File: src/rtl/signed_divider_pkg.sv
// Shared definitions for the signed restoring divider: state encoding,
// default operand width and the layout of the packed result word.
package signed_divider_pkg;

    localparam int SIZE_DEFAULT = 8;

    // Controller state encoding (3 bits)
    localparam logic [2:0] ST_IDLE   = 3'd0;
    localparam logic [2:0] ST_LOAD_A = 3'd1;
    localparam logic [2:0] ST_LOAD_B = 3'd2;
    localparam logic [2:0] ST_ITER   = 3'd3;
    localparam logic [2:0] ST_FIX    = 3'd4;
    localparam logic [2:0] ST_DONE   = 3'd5;

    typedef enum logic [2:0] {
        S_IDLE   = ST_IDLE,
        S_LOAD_A = ST_LOAD_A,
        S_LOAD_B = ST_LOAD_B,
        S_ITER   = ST_ITER,
        S_FIX    = ST_FIX,
        S_DONE   = ST_DONE
    } state_t;

    // data_out layout: quotient in the low half, remainder in the high half
    localparam int QUOT_OFS = 0;

    function automatic int rem_ofs(input int size);
        return size;
    endfunction

endpackage

File: src/rtl/signed_divider_ctrl.sv
// Controller for the signed divider: sequences operand load, SIZE
// restoring iterations and the sign fix-up, and emits datapath strobes.
module signed_divider_ctrl
    import signed_divider_pkg::*;
#(
    parameter int SIZE = SIZE_DEFAULT
) (
    input  logic clk,
    input  logic reset,
    input  logic start,
    output logic load_a,
    output logic load_b,
    output logic iter,
    output logic fix,
    output logic done
);

    localparam int CW = $clog2(SIZE + 1);
    localparam logic [CW-1:0] CNT_INIT = CW'(SIZE);
    localparam logic [CW-1:0] CNT_ONE  = CW'(1);
    localparam logic [CW-1:0] CNT_ZERO = CW'(0);

    state_t         state_r;
    logic [CW-1:0]  count_r;

    // Next-state and iteration counter; reset wins over every transition
    always_ff @(posedge clk) begin
        if (reset) begin
            state_r <= S_IDLE;
            count_r <= CNT_ZERO;
        end else begin
            case (state_r)
                S_IDLE: begin
                    if (start) state_r <= S_LOAD_A;
                    else       state_r <= S_IDLE;
                end
                S_LOAD_A: state_r <= S_LOAD_B;
                S_LOAD_B: begin
                    state_r <= S_ITER;
                    count_r <= CNT_INIT;
                end
                S_ITER: begin
                    count_r <= count_r - CNT_ONE;
                    if (count_r == CNT_ONE) state_r <= S_FIX;
                    else                    state_r <= S_ITER;
                end
                S_FIX: state_r <= S_DONE;
                S_DONE: begin
                    if (start) state_r <= S_LOAD_A;
                    else       state_r <= S_DONE;
                end
                default: begin
                    state_r <= S_IDLE;
                    count_r <= CNT_ZERO;
                end
            endcase
        end
    end

    // Strobes are pure decodes of the state register
    assign load_a = (state_r == S_LOAD_A);
    assign load_b = (state_r == S_LOAD_B);
    assign iter   = (state_r == S_ITER);
    assign fix    = (state_r == S_FIX);
    assign done   = (state_r == S_DONE);

endmodule

File: src/rtl/signed_divider.sv
// Multi-cycle signed divider: restoring division on operand magnitudes
// followed by a one-cycle sign fix-up. Operands arrive serially on data_in.
module signed_divider
    import signed_divider_pkg::*;
#(
    parameter int SIZE = SIZE_DEFAULT
) (
    input  logic              clk,
    input  logic              reset,
    input  logic              start,
    input  logic [SIZE-1:0]   data_in,
    output logic [2*SIZE-1:0] data_out,
    output logic              done,
    output logic              dz,
    output logic              ovf
);

    localparam int REM_OFS = rem_ofs(SIZE);
    localparam logic [SIZE-1:0] ONE_C      = {{(SIZE-1){1'b0}}, 1'b1};
    localparam logic [SIZE-1:0] ALL_ONES_C = {SIZE{1'b1}};
    localparam logic [SIZE-1:0] MOST_NEG_C = {1'b1, {(SIZE-1){1'b0}}};

    // Two's-complement negation shared by operand and result sign handling
    function automatic logic [SIZE-1:0] neg(input logic [SIZE-1:0] v);
        return ~v + ONE_C;
    endfunction

    logic load_a_s, load_b_s, iter_s, fix_s;

    signed_divider_ctrl #(.SIZE(SIZE)) u_ctrl (
        .clk    (clk),
        .reset  (reset),
        .start  (start),
        .load_a (load_a_s),
        .load_b (load_b_s),
        .iter   (iter_s),
        .fix    (fix_s),
        .done   (done)
    );

    logic              sign_a_r, sign_b_r, b_zero_r, b_m1_r;
    logic [SIZE-1:0]   abs_a_r, abs_b_r, raw_a_r;
    logic [SIZE:0]     r_r;
    logic [SIZE-1:0]   q_r;
    logic [2*SIZE-1:0] data_out_r;
    logic              dz_r, ovf_r;

    logic [SIZE+1:0]   trial_s;
    logic [SIZE:0]     r_sh_s;
    logic [SIZE-1:0]   quot_s, rem_s;
    logic              ovf_s;
    logic [2*SIZE-1:0] result_s;

    // Trial subtraction of one restoring step and the signed result
    always_comb begin
        r_sh_s  = {r_r[SIZE-1:0], q_r[SIZE-1]};
        trial_s = {r_r, q_r[SIZE-1]} - {2'b00, abs_b_r};
        if (b_zero_r) begin
            quot_s = ALL_ONES_C;
            rem_s  = raw_a_r;
        end else begin
            quot_s = (sign_a_r ^ sign_b_r) ? neg(q_r) : q_r;
            rem_s  = sign_a_r ? neg(r_r[SIZE-1:0]) : r_r[SIZE-1:0];
        end
        ovf_s    = !b_zero_r && (raw_a_r == MOST_NEG_C) && b_m1_r;
        result_s = {(2*SIZE){1'b0}};
        result_s[REM_OFS  +: SIZE] = rem_s;
        result_s[QUOT_OFS +: SIZE] = quot_s;
    end

    // Operand capture: dividend on load_a, divisor on load_b
    always_ff @(posedge clk) begin
        if (reset) begin
            sign_a_r <= 1'b0;
            abs_a_r  <= {SIZE{1'b0}};
            raw_a_r  <= {SIZE{1'b0}};
            sign_b_r <= 1'b0;
            abs_b_r  <= {SIZE{1'b0}};
            b_zero_r <= 1'b0;
            b_m1_r   <= 1'b0;
        end else if (load_a_s) begin
            sign_a_r <= data_in[SIZE-1];
            abs_a_r  <= data_in[SIZE-1] ? neg(data_in) : data_in;
            raw_a_r  <= data_in;
        end else if (load_b_s) begin
            sign_b_r <= data_in[SIZE-1];
            abs_b_r  <= data_in[SIZE-1] ? neg(data_in) : data_in;
            b_zero_r <= (data_in == {SIZE{1'b0}});
            b_m1_r   <= (data_in == ALL_ONES_C);
        end else begin
            sign_a_r <= sign_a_r;
        end
    end

    // Partial remainder / quotient shift register for the restoring loop
    always_ff @(posedge clk) begin
        if (reset) begin
            r_r <= {(SIZE+1){1'b0}};
            q_r <= {SIZE{1'b0}};
        end else if (load_b_s) begin
            r_r <= {(SIZE+1){1'b0}};
            q_r <= abs_a_r;
        end else if (iter_s) begin
            if (!trial_s[SIZE+1]) begin
                r_r <= trial_s[SIZE:0];
                q_r <= {q_r[SIZE-2:0], 1'b1};
            end else begin
                r_r <= r_sh_s;
                q_r <= {q_r[SIZE-2:0], 1'b0};
            end
        end else begin
            r_r <= r_r;
        end
    end

    // Result and flags are written only in the fix-up cycle and held otherwise
    always_ff @(posedge clk) begin
        if (reset) begin
            data_out_r <= {(2*SIZE){1'b0}};
            dz_r       <= 1'b0;
            ovf_r      <= 1'b0;
        end else if (fix_s) begin
            data_out_r <= result_s;
            dz_r       <= b_zero_r;
            ovf_r      <= ovf_s;
        end else begin
            data_out_r <= data_out_r;
        end
    end

    assign data_out = data_out_r;
    assign dz       = dz_r;
    assign ovf      = ovf_r;

endmodule

File: config.mk
export PLATFORM = asap7
export DESIGN_NAME = signed_divider
export DESIGN_NICKNAME = d
export VERILOG_FILES = /design/src/rtl/signed_divider_pkg.sv /design/src/rtl/signed_divider_ctrl.sv /design/src/rtl/signed_divider.sv
export SDC_FILE = /design/constraint.sdc
export NUM_CORES = 1
export LEC_CHECK = 0
export ABC_AREA = 0
export BUFFER_PORTS_ARGS = -buffer_cell BUFx2_ASAP7_75t_R
export CAP_MARGIN = 30
export CORE_ASPECT_RATIO = 1.5
export CORE_UTILIZATION = 45
export CORNER = TC
export CTS_CLUSTER_DIAMETER = 50
export DETAILED_ROUTE_END_ITERATION = 7
export HOLD_SLACK_MARGIN = 2.0
export MAX_ROUTING_LAYER = M5
export PLACE_DENSITY = 0.62
export SLEW_MARGIN = 0
export SYNTH_ARGS = -nofsm -noshare
export SYNTH_HDL_FRONTEND = slang
export SYNTH_HIERARCHICAL = 1
export SYNTH_MINIMUM_KEEP_SIZE = 0
export SYNTH_SLANG_ARGS = --single-unit
File: constraint.sdc
# times in ps, capacitances in fF
create_clock -name clk -period 375 [get_ports clk]
set_input_delay 18.75 -clock clk [delete_from_list [all_inputs] [get_ports clk]]
set_output_delay 18.75 -clock clk [all_outputs]
set_load 1 [all_outputs]
# Word level (Yosys, flattened, before mapping)
# Cells that the tools add are included.
dict set report op_classes {
  n_addsub 5
  mul 0
  div_mod_pow 0
  order_cmp 0
  eq_ne 8
  shifts 0
  muxes 14
  n_bitwise 5
  reduce_logical 9
}
# operator n
set op_table {}
lappend op_table {{8-bit 2-to-1 mux} 7}
lappend op_table {{8-bit by 1-bit adder with 8-bit output (second input constant)} 3}
lappend op_table {{8-bit inverter} 3}
lappend op_table {{3-bit one-hot mux with 6 select lines} 1}
lappend op_table {{8-bit == test (second input constant)} 2}
lappend op_table {{4-bit one-hot mux with 3 select lines} 1}
lappend op_table {{10-bit by 8-bit subtractor with 10-bit output} 1}
lappend op_table {{9-bit 2-to-1 mux} 1}
lappend op_table {{8-bit zero test} 1}
lappend op_table {{3-bit by 2-bit == test with 1-bit output (second input constant)} 2}
lappend op_table {{3-bit == test (second input constant)} 2}
lappend op_table {{3-bit 2-to-1 mux} 2}
lappend op_table {{4-bit by 1-bit == test with 1-bit output (second input constant)} 1}
lappend op_table {{4-bit OR reduction} 1}
lappend op_table {{4-bit by 1-bit subtractor with 4-bit output (second input constant)} 1}
lappend op_table {{3-bit by 1-bit == test with 1-bit output (second input constant)} 1}
lappend op_table {{3-bit zero test} 1}
lappend op_table {{1-bit logical AND} 2}
lappend op_table {{1-bit 2-to-1 mux} 2}
lappend op_table {{2-bit AND reduction} 1}
lappend op_table {{2-bit nonzero test} 1}
lappend op_table {{2-bit OR reduction} 1}
lappend op_table {{1-bit zero test} 1}
lappend op_table {{1-bit inverter} 1}
lappend op_table {{1-bit bitwise XOR} 1}
dict set report word_totals {
  register_bits 70
  latch_bits 0
  ramBits 0
  romBits 0
  inputBits 11
  output_inout_bits 19
  word_cells 55
  n_memories 0
}

# Depth between registers and ports, before layout
# Gate-level depths: netlist of run 1.
dict set report depth {
  depth_word 4
  ltp_mapped 9
  ltp_nobuf 9
}

# Hierarchy
# Netlist of run 1, hierarchy kept.
# module instances cells_per_inst area_each_um2 seq_area_each_um2
set modules_own_cells {}
lappend modules_own_cells {signed_divider 1 429 53.115 17.788}
lappend modules_own_cells {signed_divider_ctrl 1 50 6.080 2.041}

# Worst setup path after synthesis of run 1
# No wires, ideal clock.
dict set report synth_path {
  kind {register -> register}
  start {register u_ctrl.state_r[1]}
  end {register abs_b_r[4]}
  setup_time_ps 20.1
  arrival_time_ps 301.0
  required_ps 354.9
  setup_slack_ps 53.9
  stages_incl_launch_ff 9
  n_path_buf 3
  synth_period_minus_slack_ps 321.1
  path_cell_list {DFFHQNx1 BUFx2 AND3x1 BUFx2 INVx1 AND2x2 BUFx2 NAND2x1 OA211x2}
}
dict set report synth_via {
  elab_chain_len 3
  elab_cells_between_ends 4
  cone_classes {2 x eq/ne; 1 x bitwise; 1 x reduce/logical}
}
# item line_no
set synth_lines {}
lappend synth_lines {{from (decl)} signed_divider_ctrl.sv:23} ;# state_t state_r;
lappend synth_lines {{from (signal assigned)} signed_divider_ctrl.sv:29} ;# state_r <= S_IDLE;
lappend synth_lines {{from (signal assigned)} signed_divider_ctrl.sv:34} ;# if (start) state_r <= S_LOAD_A;
lappend synth_lines {{from (signal assigned)} signed_divider_ctrl.sv:35} ;# else state_r <= S_IDLE;
lappend synth_lines {{3-bit by 1-bit == test with 1-bit output} signed_divider_ctrl.sv:61} ;# assign load_a = (state_r == S_LOAD_A);
lappend synth_lines {{net load_a_s} signed_divider.sv:28} ;# logic load_a_s, load_b_s, iter_s, fix_s;
lappend synth_lines {{1-bit inverter (no source line)} --}
lappend synth_lines {{2-bit AND reduction (no source line)} --}
lappend synth_lines {{to (signal assigned)} signed_divider.sv:78} ;# abs_b_r <= {SIZE{1'b0}};
lappend synth_lines {{to (signal assigned)} signed_divider.sv:87} ;# abs_b_r <= data_in[SIZE-1] ? neg(data_in) : data_in;
lappend synth_lines {{to (decl)} signed_divider.sv:42} ;# logic [SIZE-1:0] abs_a_r, abs_b_r, raw_a_r;
# The timed path passes the listed nets, and every way through them passes these cells.
# A chain may end at the register's enable or synchronous reset.

# Worst setup path after layout of run 1
dict set report layout_path {
  start {register r_r[0]}
  end {register r_r[7]}
}
dict set report layout_via {
  elab_chain_len 2
}
# item line_no
set layout_lines {}
lappend layout_lines {{from (decl)} signed_divider.sv:43} ;# logic [SIZE:0] r_r;
lappend layout_lines {{from (signal assigned)} signed_divider.sv:98} ;# r_r <= {(SIZE+1){1'b0}};
lappend layout_lines {{from (signal assigned)} signed_divider.sv:101} ;# r_r <= {(SIZE+1){1'b0}};
lappend layout_lines {{from (signal assigned)} signed_divider.sv:105} ;# r_r <= trial_s[SIZE:0];
lappend layout_lines {{10-bit by 8-bit subtractor with 10-bit output} signed_divider.sv:57} ;# trial_s = {r_r, q_r[SIZE-1]} - {2'b00, abs_b_r};
lappend layout_lines {{9-bit 2-to-1 mux} signed_divider.sv:104} ;# if (!trial_s[SIZE+1]) begin
# No other way between the ends.

==> results of run 1 <==
==> layout make-up <==
cell class	count	area (sq um)	area share
Timing Repair Buffer	54	4.14	0.0621
Tap cell	102	2.97	0.0446
Inverter	77	3.48	0.0523
Multi-Input combinational cell	307	33.8	0.507
Sequential cell	68	19.8	0.297
Clock buffer	14	2.27	0.0341
Clock inverter	2	0.190	0.00284
==> report_power, final <==
part | switching [W] | leakage (nW) | internal (W)
logic | 0.0000655 | 45.1 | 0.0000657
registers | 0.0000130 | 15.0 | 0.000230
clock network | 0.0000847 | 3.42 | 0.000124
==> what timing repair did <==
action | in CTS | in global routing
resized for setup | 0 | 0
hold buffers | 10 | 1
endpoints found under the hold margin | 9 | 1
==> logic make-up after synthesis <==
group | Yosys count | synth area share
adder cells (fa/ha/maj) | 3 | 0.00788
AO/OA/AOI/OAI | 124 | 0.250
XOR/XNOR | 29 | 0.0786
AND/OR/NAND/NOR | 151 | 0.234
buffers and inverters | 104 | 0.0946
flip-flops | 68 | 0.335
==> per-layer routing <==
| layer | global-route usage | part of all wire | wire, um |
|---|---|---|---|
| M2 | 0.176 | 0.39 | 463 |
| M3 | 0.184 | 0.55 | 661 |
| M4 | 0.0145 | 0.039 | 46 |
| M5 | 0.0243 | 0.018 | 21 |
| M6 | - | 0 | 0 |
| M7 | - | 0 | 0 |
==> per-stage QoR <==
step / setup slack (ps) / instances / area [sq um] / utilization / hold slack [ps]
after detailed placement: 37.1 / 597 / 63.4 / 0.496 / 55.9
after global placement: 41.2 / 597 / 63.4 / 0.496 / 56.3
final: 31.3 / 624 / 66.7 / 0.521 / 7.37
after CTS: 32.8 / 623 / 66.6 / 0.521 / 3.01
after global routing: 20.7 / 624 / 66.7 / 0.521 / 6.01
after floorplan: 53.9 / 479 / 59.2 / - / 14.4
==> state kept, by name (all words and copies together) (netlist names), 3 cells and up <==
register	cells
u_ctrl/state_r	3
q_r	8
data_out	16
abs_a_r	8
raw_a_r	6
r_r	9
abs_b_r	8
u_ctrl/count_r	4
==> placed cells by master, fill, tap and decap left out, drive strengths merged <==
cell type  Yosys  routed
OA221          1       1
NAND3          2       2
OA211         46      46
MAJ            2       2
OR4            8       8
XOR2           2       2
OA22           1       1
AND5           3       3
AOI21          3       3
AO21          24      24
OAI21          6       6
INV           77      79
AO221         10      10
AO22           3       3
OR5            1       1
AND4          14      14
XNOR2         27      27
NOR2          12      12
AOI22          1       1
AOI211         8       8
AO31           1       1
NAND2         42      42
AND2          25      25
AO33           1       1
AND3          19      19
OA21          13      13
FA             1       1
BUF           27      68
DFFHQN        68      68
AOI221         1       1
OR2           10      10
OR3           15      15
AO32           5       5
==> worst reg2reg max path, stage delays in order, from the launching register on <==
cell,delay (ps)
DFFHQNx1,91
INVx3,19
AND2x4,24
OR4x1,51
AO33x2,50
AOI21x1,39
AOI221x1,28
OA211x2,38
==> final timing paths <==
path,startpoint,to,slack (ps)
max,r_r[0]$_SDFFE_PP0P_,r_r[7]$_SDFFE_PP0P_,31
min,data_in[3],raw_a_r[3]$_SDFFE_PP0P_,7
max reg2reg,r_r[0]$_SDFFE_PP0P_,r_r[7]$_SDFFE_PP0P_,31
min reg2reg,data_out[11]$_SDFFE_PP0P_,data_out[11]$_SDFFE_PP0P_,60
==> run_results.csv, run 1 <==
group,metric,value,unit
logic_synthesis,synth_area,59.2,sq um
global_routing,grt_usage,0.108,
logic_synthesis,synth_async_sr_flop_share,0,
logic_synthesis,ys_top_cells_by_count,"71 x INVx1, 68 x DFFHQNx1, 46 x OA211x2",
finish,drive_above_1_share,0.395,
power_and_ir_drop,cellPowerDensity,8750,nW/um^2
logic_synthesis,yosysTopAreaCell,"DFFHQNx1",
finish,syn_to_final_growth,12.6,%
hold_path,min_path_cells,3,
logic_synthesis,yosysSeqAreaShare,0.335,
logic_synthesis,synth_area_per_cell,0.124,sq um
setup_path,crit_buf_inv,1,
die,die_w,11.4,um
sta,maxSlewViolCount,0,
flow_run,cap_violations,0,
die,die_h,16.0,um
logic_synthesis,synth_fp_nets,491,
global_routing,grt_pass1_wl,1930,um
power_and_ir_drop,power_leakage,63.6,nW
clock_network,cts_root_buf,"BUFx4",
clock_network,cts_tree,"done",
sta,finalCritPeriodShare,0.917,
setup_path,crit_slowest_cell,"DFFHQNx1",
placement,gp_congestion,0.590,
logic_synthesis,synth_area_leaders,"DFFHQNx1 33%, OA211x2 9.1%, XNOR2x2 7.3%",
placement,io_buffers,29,
global_routing,overflow,0,
finish,fin_nets,529,
sta,finalCriticalPeriod,344,ps
setup_path,start_kind,"flip-flop",
power_and_ir_drop,power,0.000583,W
die,die_area,182,sq um
detailed_routing,post-route-drc-count,0,
global_routing,grt_pass1_vias,4074,
setup_path,crit_path_end_kind,"flip-flop",
sta,relSlewSlack,0.656,
logic_synthesis,synth_flop_cell,"DFFHQNx1",
sta,finalSetupViolCount,0,
logic_synthesis,synth_warnings,33,
detailed_routing,ant_nets,0,
clock_network,clock_latency,64,ps
die,core_area,128,sq um
clock_network,cts_sinks,68,
setup_path,crit_type,"flip-flop to flip-flop",
detailed_routing,routedWlPerCell,1.91,um
sta,worstMarginPinSlew,110,ps
power_and_ir_drop,ir_drop,0.00233,V
finish,n_fill_cell,697,
sta,rsz0062_at_grt,"no",
detailed_routing,firstDrtPassIters,4,
detailed_routing,vias_per_cell,6.71,
setup_path,cp_data_required_time,435,ps
clock_network,ctsHtreeMaxLevel,3,
logic_synthesis,synth_cell_type_count,38,
logic_synthesis,ys_ff_latch,68,
sta,fin_tns_setup,0,ps
die,rows,51,
clock_network,cts_buffers,9,
clock_network,path_clk_slew,24,ps
finish,num_antenna_cells,0,
global_routing,grt_max_degree,35,
setup_path,worst-path-stages,7,
setup_path,r2r_cells,7,
setup_path,crit_chain,"INVx3, AND2x4, OR4x1, AO33x2, AOI21x1, AOI221x1, OA211x2",
detailed_routing,drt-total-wl,1190,um
setup_path,worstPathArrival,403,ps
sta,finalHoldViolCount,0,
sta,max_freq,2910,MHz
placement,hpwl,910,um
clock_network,postCtsSetupBuffers,0,
setup_path,crit_fanout,8,
die,initial_core_util,0.463,
die,io_pins,30,
setup_path,critPathMaxStageDelay,91,ps
setup_path,crit_family,"compound AO/OA/AOI/OAI gates",
logic_synthesis,synth_top_area_frac,0.335,
logic_synthesis,syn_inst,479,
sta,clock_skew,4.29,ps
hold_path,worstHoldPathType,"input port to flip-flop",
detailed_routing,vias,4189,
clock_network,cts_buffer_depth,2,
detailed_routing,drt_iter0_drc,156,
logic_synthesis,yosysMostFrequentCell,"INVx1",
run_status,status,"finished, final reports clean",
(Power assumes the default switching activity.)
==> run 2, diff against run 1 <==
--- a/config.mk
+++ b/config.mk
@@ -8,7 +8,7 @@
 export ABC_AREA = 0
 export BUFFER_PORTS_ARGS = -buffer_cell BUFx2_ASAP7_75t_R
 export CAP_MARGIN = 30
-export CORE_ASPECT_RATIO = 1.5
+export CORE_ASPECT_RATIO = 0.5
 export CORE_UTILIZATION = 45
 export CORNER = TC
 export CTS_CLUSTER_DIAMETER = 50
==> run_results.csv, run 2 (same netlist as run 1, synthesis figures left out) <==
group,metric,value,unit
run_status,status,"finished, final reports clean",
hold_path,hold_end,"u_ctrl/count_r[3]$_SDFFE_PP0N_",
finish,instances_no_fill,573,
finish,syn_to_final_growth,8.77,%
detailed_routing,vias,4227,
die,die_area,184,sq um
global_routing,grt_pass1_wl,1850,um
finish,largest_reg_flops,16,
clock_network,postCtsSetupBuffers,0,
setup_path,rr_endpoint,"r_r[7]$_SDFFE_PP0P_",
detailed_routing,ant_nets,0,
hold_path,worstHoldPathType,"input port to flip-flop",
setup_path,crit_fanout,8,
sta,fin_tns_setup,0,ps
global_routing,overflow,0,
clock_network,path_clk_slew,24,ps
power_and_ir_drop,power,0.000547,W
placement,hpwl,844,um
finish,num_antenna_cells,0,
sta,finalHoldViolCount,0,
setup_path,r2r_setup_slack,42,ps
die,core_area,126,sq um
setup_path,crit_type,"flip-flop to flip-flop",
clock_network,ctsHtreeMaxLevel,3,
detailed_routing,post-route-drc-count,0,
clock_network,cts_root_buf,"BUFx4",
clock_network,cts_tree,"done",
flow_run,cap_violations,0,
hold_path,min_path_cells,2,
placement,dpl.cell_count,548,
clock_network,post_cts_resized,0,
sta,rsz0062_at_grt,"no",
sta,whs,3.99,ps
sta,max_freq,3000,MHz
clock_network,cts_sinks,68,
setup_path,crit_chain,"INVx3, AND2x2, OR4x1, AO33x2, AOI21x1, AOI221x1, OA211x2",
placement,io_buffers,29,
die,initial_core_util,0.468,
die,rows,29,
finish,drive_above_1_share,0.386,
sta,worstMarginPinSlew,218,ps
finish,final_cell_mix,"71 x INVx1, 68 x DFFHQNx1, 46 x OA211x2",
setup_path,r2r_start,"r_r[1]$_SDFFE_PP0P_",
sta,finalCriticalPeriod,333,ps
placement,gp_congestion,0.642,
die,io_pins,30,
sta,finalSetupViolCount,0,
sta,clock_skew,3.90,ps
setup_path,start_kind,"flip-flop",
power_and_ir_drop,power_leakage,62.0,nW
sta,finalCritPeriodShare,0.889,
detailed_routing,routedWlPerCell,1.99,um
detailed_routing,vias_per_cell,7.38,
setup_path,cp_data_required_time,434,ps
detailed_routing,drt-total-wl,1140,um
sta,maxSlewViolCount,0,
global_routing,grt_max_degree,39,
clock_network,clock_latency,64,ps
clock_network,cts_buffer_depth,2,
die,die_h,10.1,um
finish,mostFrequentLayoutCell,"INVx1",
clock_network,cts_buffers,9,
setup_path,r2r_cells,7,
hold_path,hold_path_startpoint,"reset",
die,die_w,18.2,um
setup_path,crit_family,"compound AO/OA/AOI/OAI gates",
setup_path,crit_slowest_cell,"DFFHQNx1",
setup_path,worstPathArrival,392,ps
setup_path,crit_buf_inv,1,
setup_path,critPathMaxStageDelay,77,ps
sta,relSlewSlack,0.318,
detailed_routing,drt_iter0_drc,134,
setup_path,crit_path_end_kind,"flip-flop",
finish,fin_nets,522,
power_and_ir_drop,ir_drop,0.00320,V
power_and_ir_drop,cellPowerDensity,8500,nW/um^2
global_routing,grt_usage,0.103,
global_routing,grt_pass1_vias,3788,
detailed_routing,firstDrtPassIters,4,
run 2: changes by cell type in the layout (fill, tap and decap cells not counted), sizes merged:
cell  previous run  this run
BUF             68        59
INV             79        81
run 2: worst max-delay path by stage:
stage                                  from                      end  slack [ps]  cells after the start
2_1_floorplan  u_ctrl/state_r[1]$_SDFF_PP0_  abs_b_r[4]$_SDFFE_PP0P_          54                      8
3_3_place_gp            r_r[1]$_SDFFE_PP0P_      r_r[1]$_SDFFE_PP0P_          48                      7
3_5_place_dp            r_r[1]$_SDFFE_PP0P_      r_r[7]$_SDFFE_PP0P_          46                      7
4_1_cts                 r_r[1]$_SDFFE_PP0P_      r_r[7]$_SDFFE_PP0P_          41                      7
5_1_grt                 r_r[1]$_SDFFE_PP0P_      r_r[7]$_SDFFE_PP0P_          29                      7
6_report                r_r[1]$_SDFFE_PP0P_      r_r[7]$_SDFFE_PP0P_          42                      7
run 2: cell type report:
class | instances | area [sq um]
fillers | 707 | 62.0
inverters | 77 | 3.48
multi-input cells | 307 | 33.8
well taps | 58 | 1.69
clock buffers | 12 | 1.68
clock inverters | 4 | 0.321
flip-flops and latches | 68 | 19.8
repair buffers | 47 | 3.62
run 2: timing repair:
item	in CTS	in global routing
hold buffers	9	0
setup endpoints to repair	0	0
endpoints found under the hold margin	9	0
run 2: worst reg2reg max path: cells and delay by family, from the launching register on:
kind            cells  stage delay (ps)
buf+inv             1               22
compound gates      4              152
simple gates        2               79
flops               1               77
run 2: stage by stage:
step	setup slack (ps)	utilization	cell area, sq um
2_1_floorplan	53.9	-	59.2
3_3_place_gp	48.0	0.488	61.7
3_5_place_dp	45.5	0.488	61.7
4_1_cts	41.3	0.509	64.4
5_1_grt	28.5	0.509	64.4
6_report	41.8	0.509	64.4
run 2: layer usage:
layer,track usage,share of wire,vias up,wire length (um)
M4,0.0232,0.061,38,70
M3,0.150,0.46,166,531
M7,-,0,-,0
M5,0.0182,0.024,0,27
M1,-,-,1711,-
M6,-,0,0,0
M2,0.195,0.45,2312,514
run 2: report_power, final:
group | internal [W] | switching (W)
registers | 0.000230 | 0.0000127
logic | 0.0000650 | 0.0000643
clock network | 0.0000903 | 0.0000843
total | 0.000386 | 0.000161
==> run 3, diff against run 2 <==
--- a/config.mk
+++ b/config.mk
@@ -14,7 +14,6 @@
 export CTS_CLUSTER_DIAMETER = 50
 export DETAILED_ROUTE_END_ITERATION = 7
 export HOLD_SLACK_MARGIN = 2.0
-export MAX_ROUTING_LAYER = M5
 export PLACE_DENSITY = 0.62
 export SLEW_MARGIN = 0
 export SYNTH_ARGS = -nofsm -noshare
==> run_results.csv, run 3 (same netlist as run 1, synthesis figures left out) <==
group,metric,value,unit
run_status,status,"finished, final reports clean",
power_and_ir_drop,pwr-share-comb,0.236,
detailed_routing,drt-total-wl,1150,um
die,rows,29,
power_and_ir_drop,p_int,0.000392,W
setup_path,crit_type,"flip-flop to flip-flop",
die,die_w,18.2,um
detailed_routing,routedWlPerCell,2.02,um
placement,hpwl,838,um
setup_path,rr_endpoint,"r_r[7]$_SDFFE_PP0P_",
finish,syn_to_final_growth,8.62,%
die,io_pins,30,
clock_network,cts_buffers,9,
power_and_ir_drop,clkPwrFrac,0.320,
setup_path,r2r_start,"r_r[1]$_SDFFE_PP0P_",
finish,n_fill_cell,700,
finish,drive_above_1_share,0.384,
finish,utilization,0.509,
finish,fin_nets,521,
setup_path,worstPathArrival,391,ps
die,initial_core_util,0.468,
global_routing,grt_max_degree,39,
sta,clock_skew,3.71,ps
detailed_routing,vias_per_cell,7.36,
setup_path,r2r_setup_slack,42,ps
sta,worstMarginPinSlew,227,ps
finish,num_antenna_cells,0,
power_and_ir_drop,swShare,0.284,
detailed_routing,drt_iter0_drc,130,
sta,finalCritPeriodShare,0.888,
finish,mostFrequentLayoutCell,"INVx1",
sta,max_freq,3000,MHz
global_routing,grt_pass1_vias,3932,
power_and_ir_drop,ir_drop,0.00267,V
sta,finalSetupViolCount,0,
clock_network,ctsHtreeMaxLevel,3,
clock_network,path_clk_slew,23,ps
clock_network,cts_tree,"done",
placement,gp_congestion,0.569,
detailed_routing,post-route-drc-count,0,
power_and_ir_drop,cellPowerDensity,8520,nW/um^2
setup_path,startpoint,"r_r[1]$_SDFFE_PP0P_",
sta,setup_ws,42.1,ps
setup_path,endpoint,"r_r[7]$_SDFFE_PP0P_",
clock_network,cts_root_buf,"BUFx4",
flow_run,cap_violations,0,
detailed_routing,vias,4202,
global_routing,overflow,0,
setup_path,crit_path_end_kind,"flip-flop",
power_and_ir_drop,seqPwrFrac,0.444,
global_routing,grt_pass1_wl,1870,um
power_and_ir_drop,p_sw,0.000156,W
power_and_ir_drop,power_leakage,62.0,nW
detailed_routing,firstDrtPassIters,3,
clock_network,postCtsSetupBuffers,0,
sta,relSlewSlack,0.290,
clock_network,cts_sinks,68,
setup_path,start_kind,"flip-flop",
clock_network,cts_buffer_depth,2,
setup_path,crit_fanout,8,
finish,final_cell_mix,"71 x INVx1, 68 x DFFHQNx1, 46 x OA211x2",
die,core_area,126,sq um
hold_path,worstHoldPathType,"input port to flip-flop",
sta,finalCriticalPeriod,333,ps
setup_path,r2r_cells,7,
placement,io_buffers,29,
finish,largest_reg_flops,16,
sta,finalHoldViolCount,0,
sta,maxSlewViolCount,0,
clock_network,clock_latency,63,ps
detailed_routing,ant_nets,0,
sta,rsz0062_at_grt,"no",
setup_path,cp_data_required_time,433,ps
placement,dp_slack,45.2,ps
die,die_area,184,sq um
global_routing,grt_usage,0.0798,
die,die_h,10.1,um
sta,fin_tns_setup,0,ps
[run 3: changes by cell type in the layout (fill, tap and decap cells not counted)]
cell and delta:
INVx5 -1, BUFx4f -1, BUFx10 +1, INVx3 -1
[run 3: per-stage QoR]
stage	hold slack [ps]	total power (W)	std cells	instance area, sq um
after floorplan	14.4	0.000364	479	59.2
after global placement	59.9	0.000380	548	61.7
after detailed placement	59.7	0.000380	548	61.7
after CTS	2.86	0.000550	571	64.3
after global routing	2.43	0.000563	571	64.3
final	4.81	0.000548	571	64.3
[run 3: worst min-delay path by stage]
stage                              startpoint                        endpoint  slack [ps]  cells past startpoint
floorplan                               reset  u_ctrl/count_r[3]$_SDFFE_PP0N_          14                      1
global placement    data_out[11]$_SDFFE_PP0P_       data_out[11]$_SDFFE_PP0P_          60                      1
detailed placement   data_out[8]$_SDFFE_PP0P_        data_out[8]$_SDFFE_PP0P_          60                      1
CTS                                     start    u_ctrl/state_r[0]$_SDFF_PP0_           3                      3
global route                            start    u_ctrl/state_r[0]$_SDFF_PP0_           2                      3
finish                                  start    u_ctrl/state_r[0]$_SDFF_PP0_           5                      3
[run 3: cell type report]
cell class	instances	area (sq um)	share of cell area
timing repair buffer	46	3.54	0.0551
clock inverter	2	0.146	0.00227
tap	58	1.69	0.0263
sequential	68	19.8	0.308
multi-input combinational	307	33.8	0.525
clock buffer	13	1.84	0.0286
inverter	77	3.48	0.0542
[run 3: power groups by stage]
stage	registers, W	logic, W	clock network, W
final	0.000243	0.000130	0.000175
after global routing	0.000244	0.000135	0.000184
after CTS	0.000243	0.000129	0.000177
after detailed placement	0.000252	0.000128	0
after global placement	0.000252	0.000128	0
after floorplan	0.000249	0.000115	0
[run 3: repair_timing]
action	4_1_cts	5_1_grt
hold buffers	8	0
endpoints found under the hold margin	8	0
resized for setup	0	0
[run 3: worst max-delay path: stages, from the launching register on]
cell and delay [ps]:
DFFHQNx1 77, INVx3 22, AND2x2 26, OR4x1 51, AO33x2 49, AOI21x1 37, AOI221x1 27, OA211x2 39
[run 3: per-layer routing]
layer / part of all wire / global-route usage / up-vias / wire length, um
M1: - / - / 1708 / -
M2: 0.45 / 0.194 / 2325 / 520
M3: 0.47 / 0.153 / 133 / 543
M4: 0.050 / 0.0230 / 36 / 58
M5: 0.025 / 0.0180 / 0 / 29
M6: 0 / 0 / 0 / 0
M7: 0 / 0 / - / 0
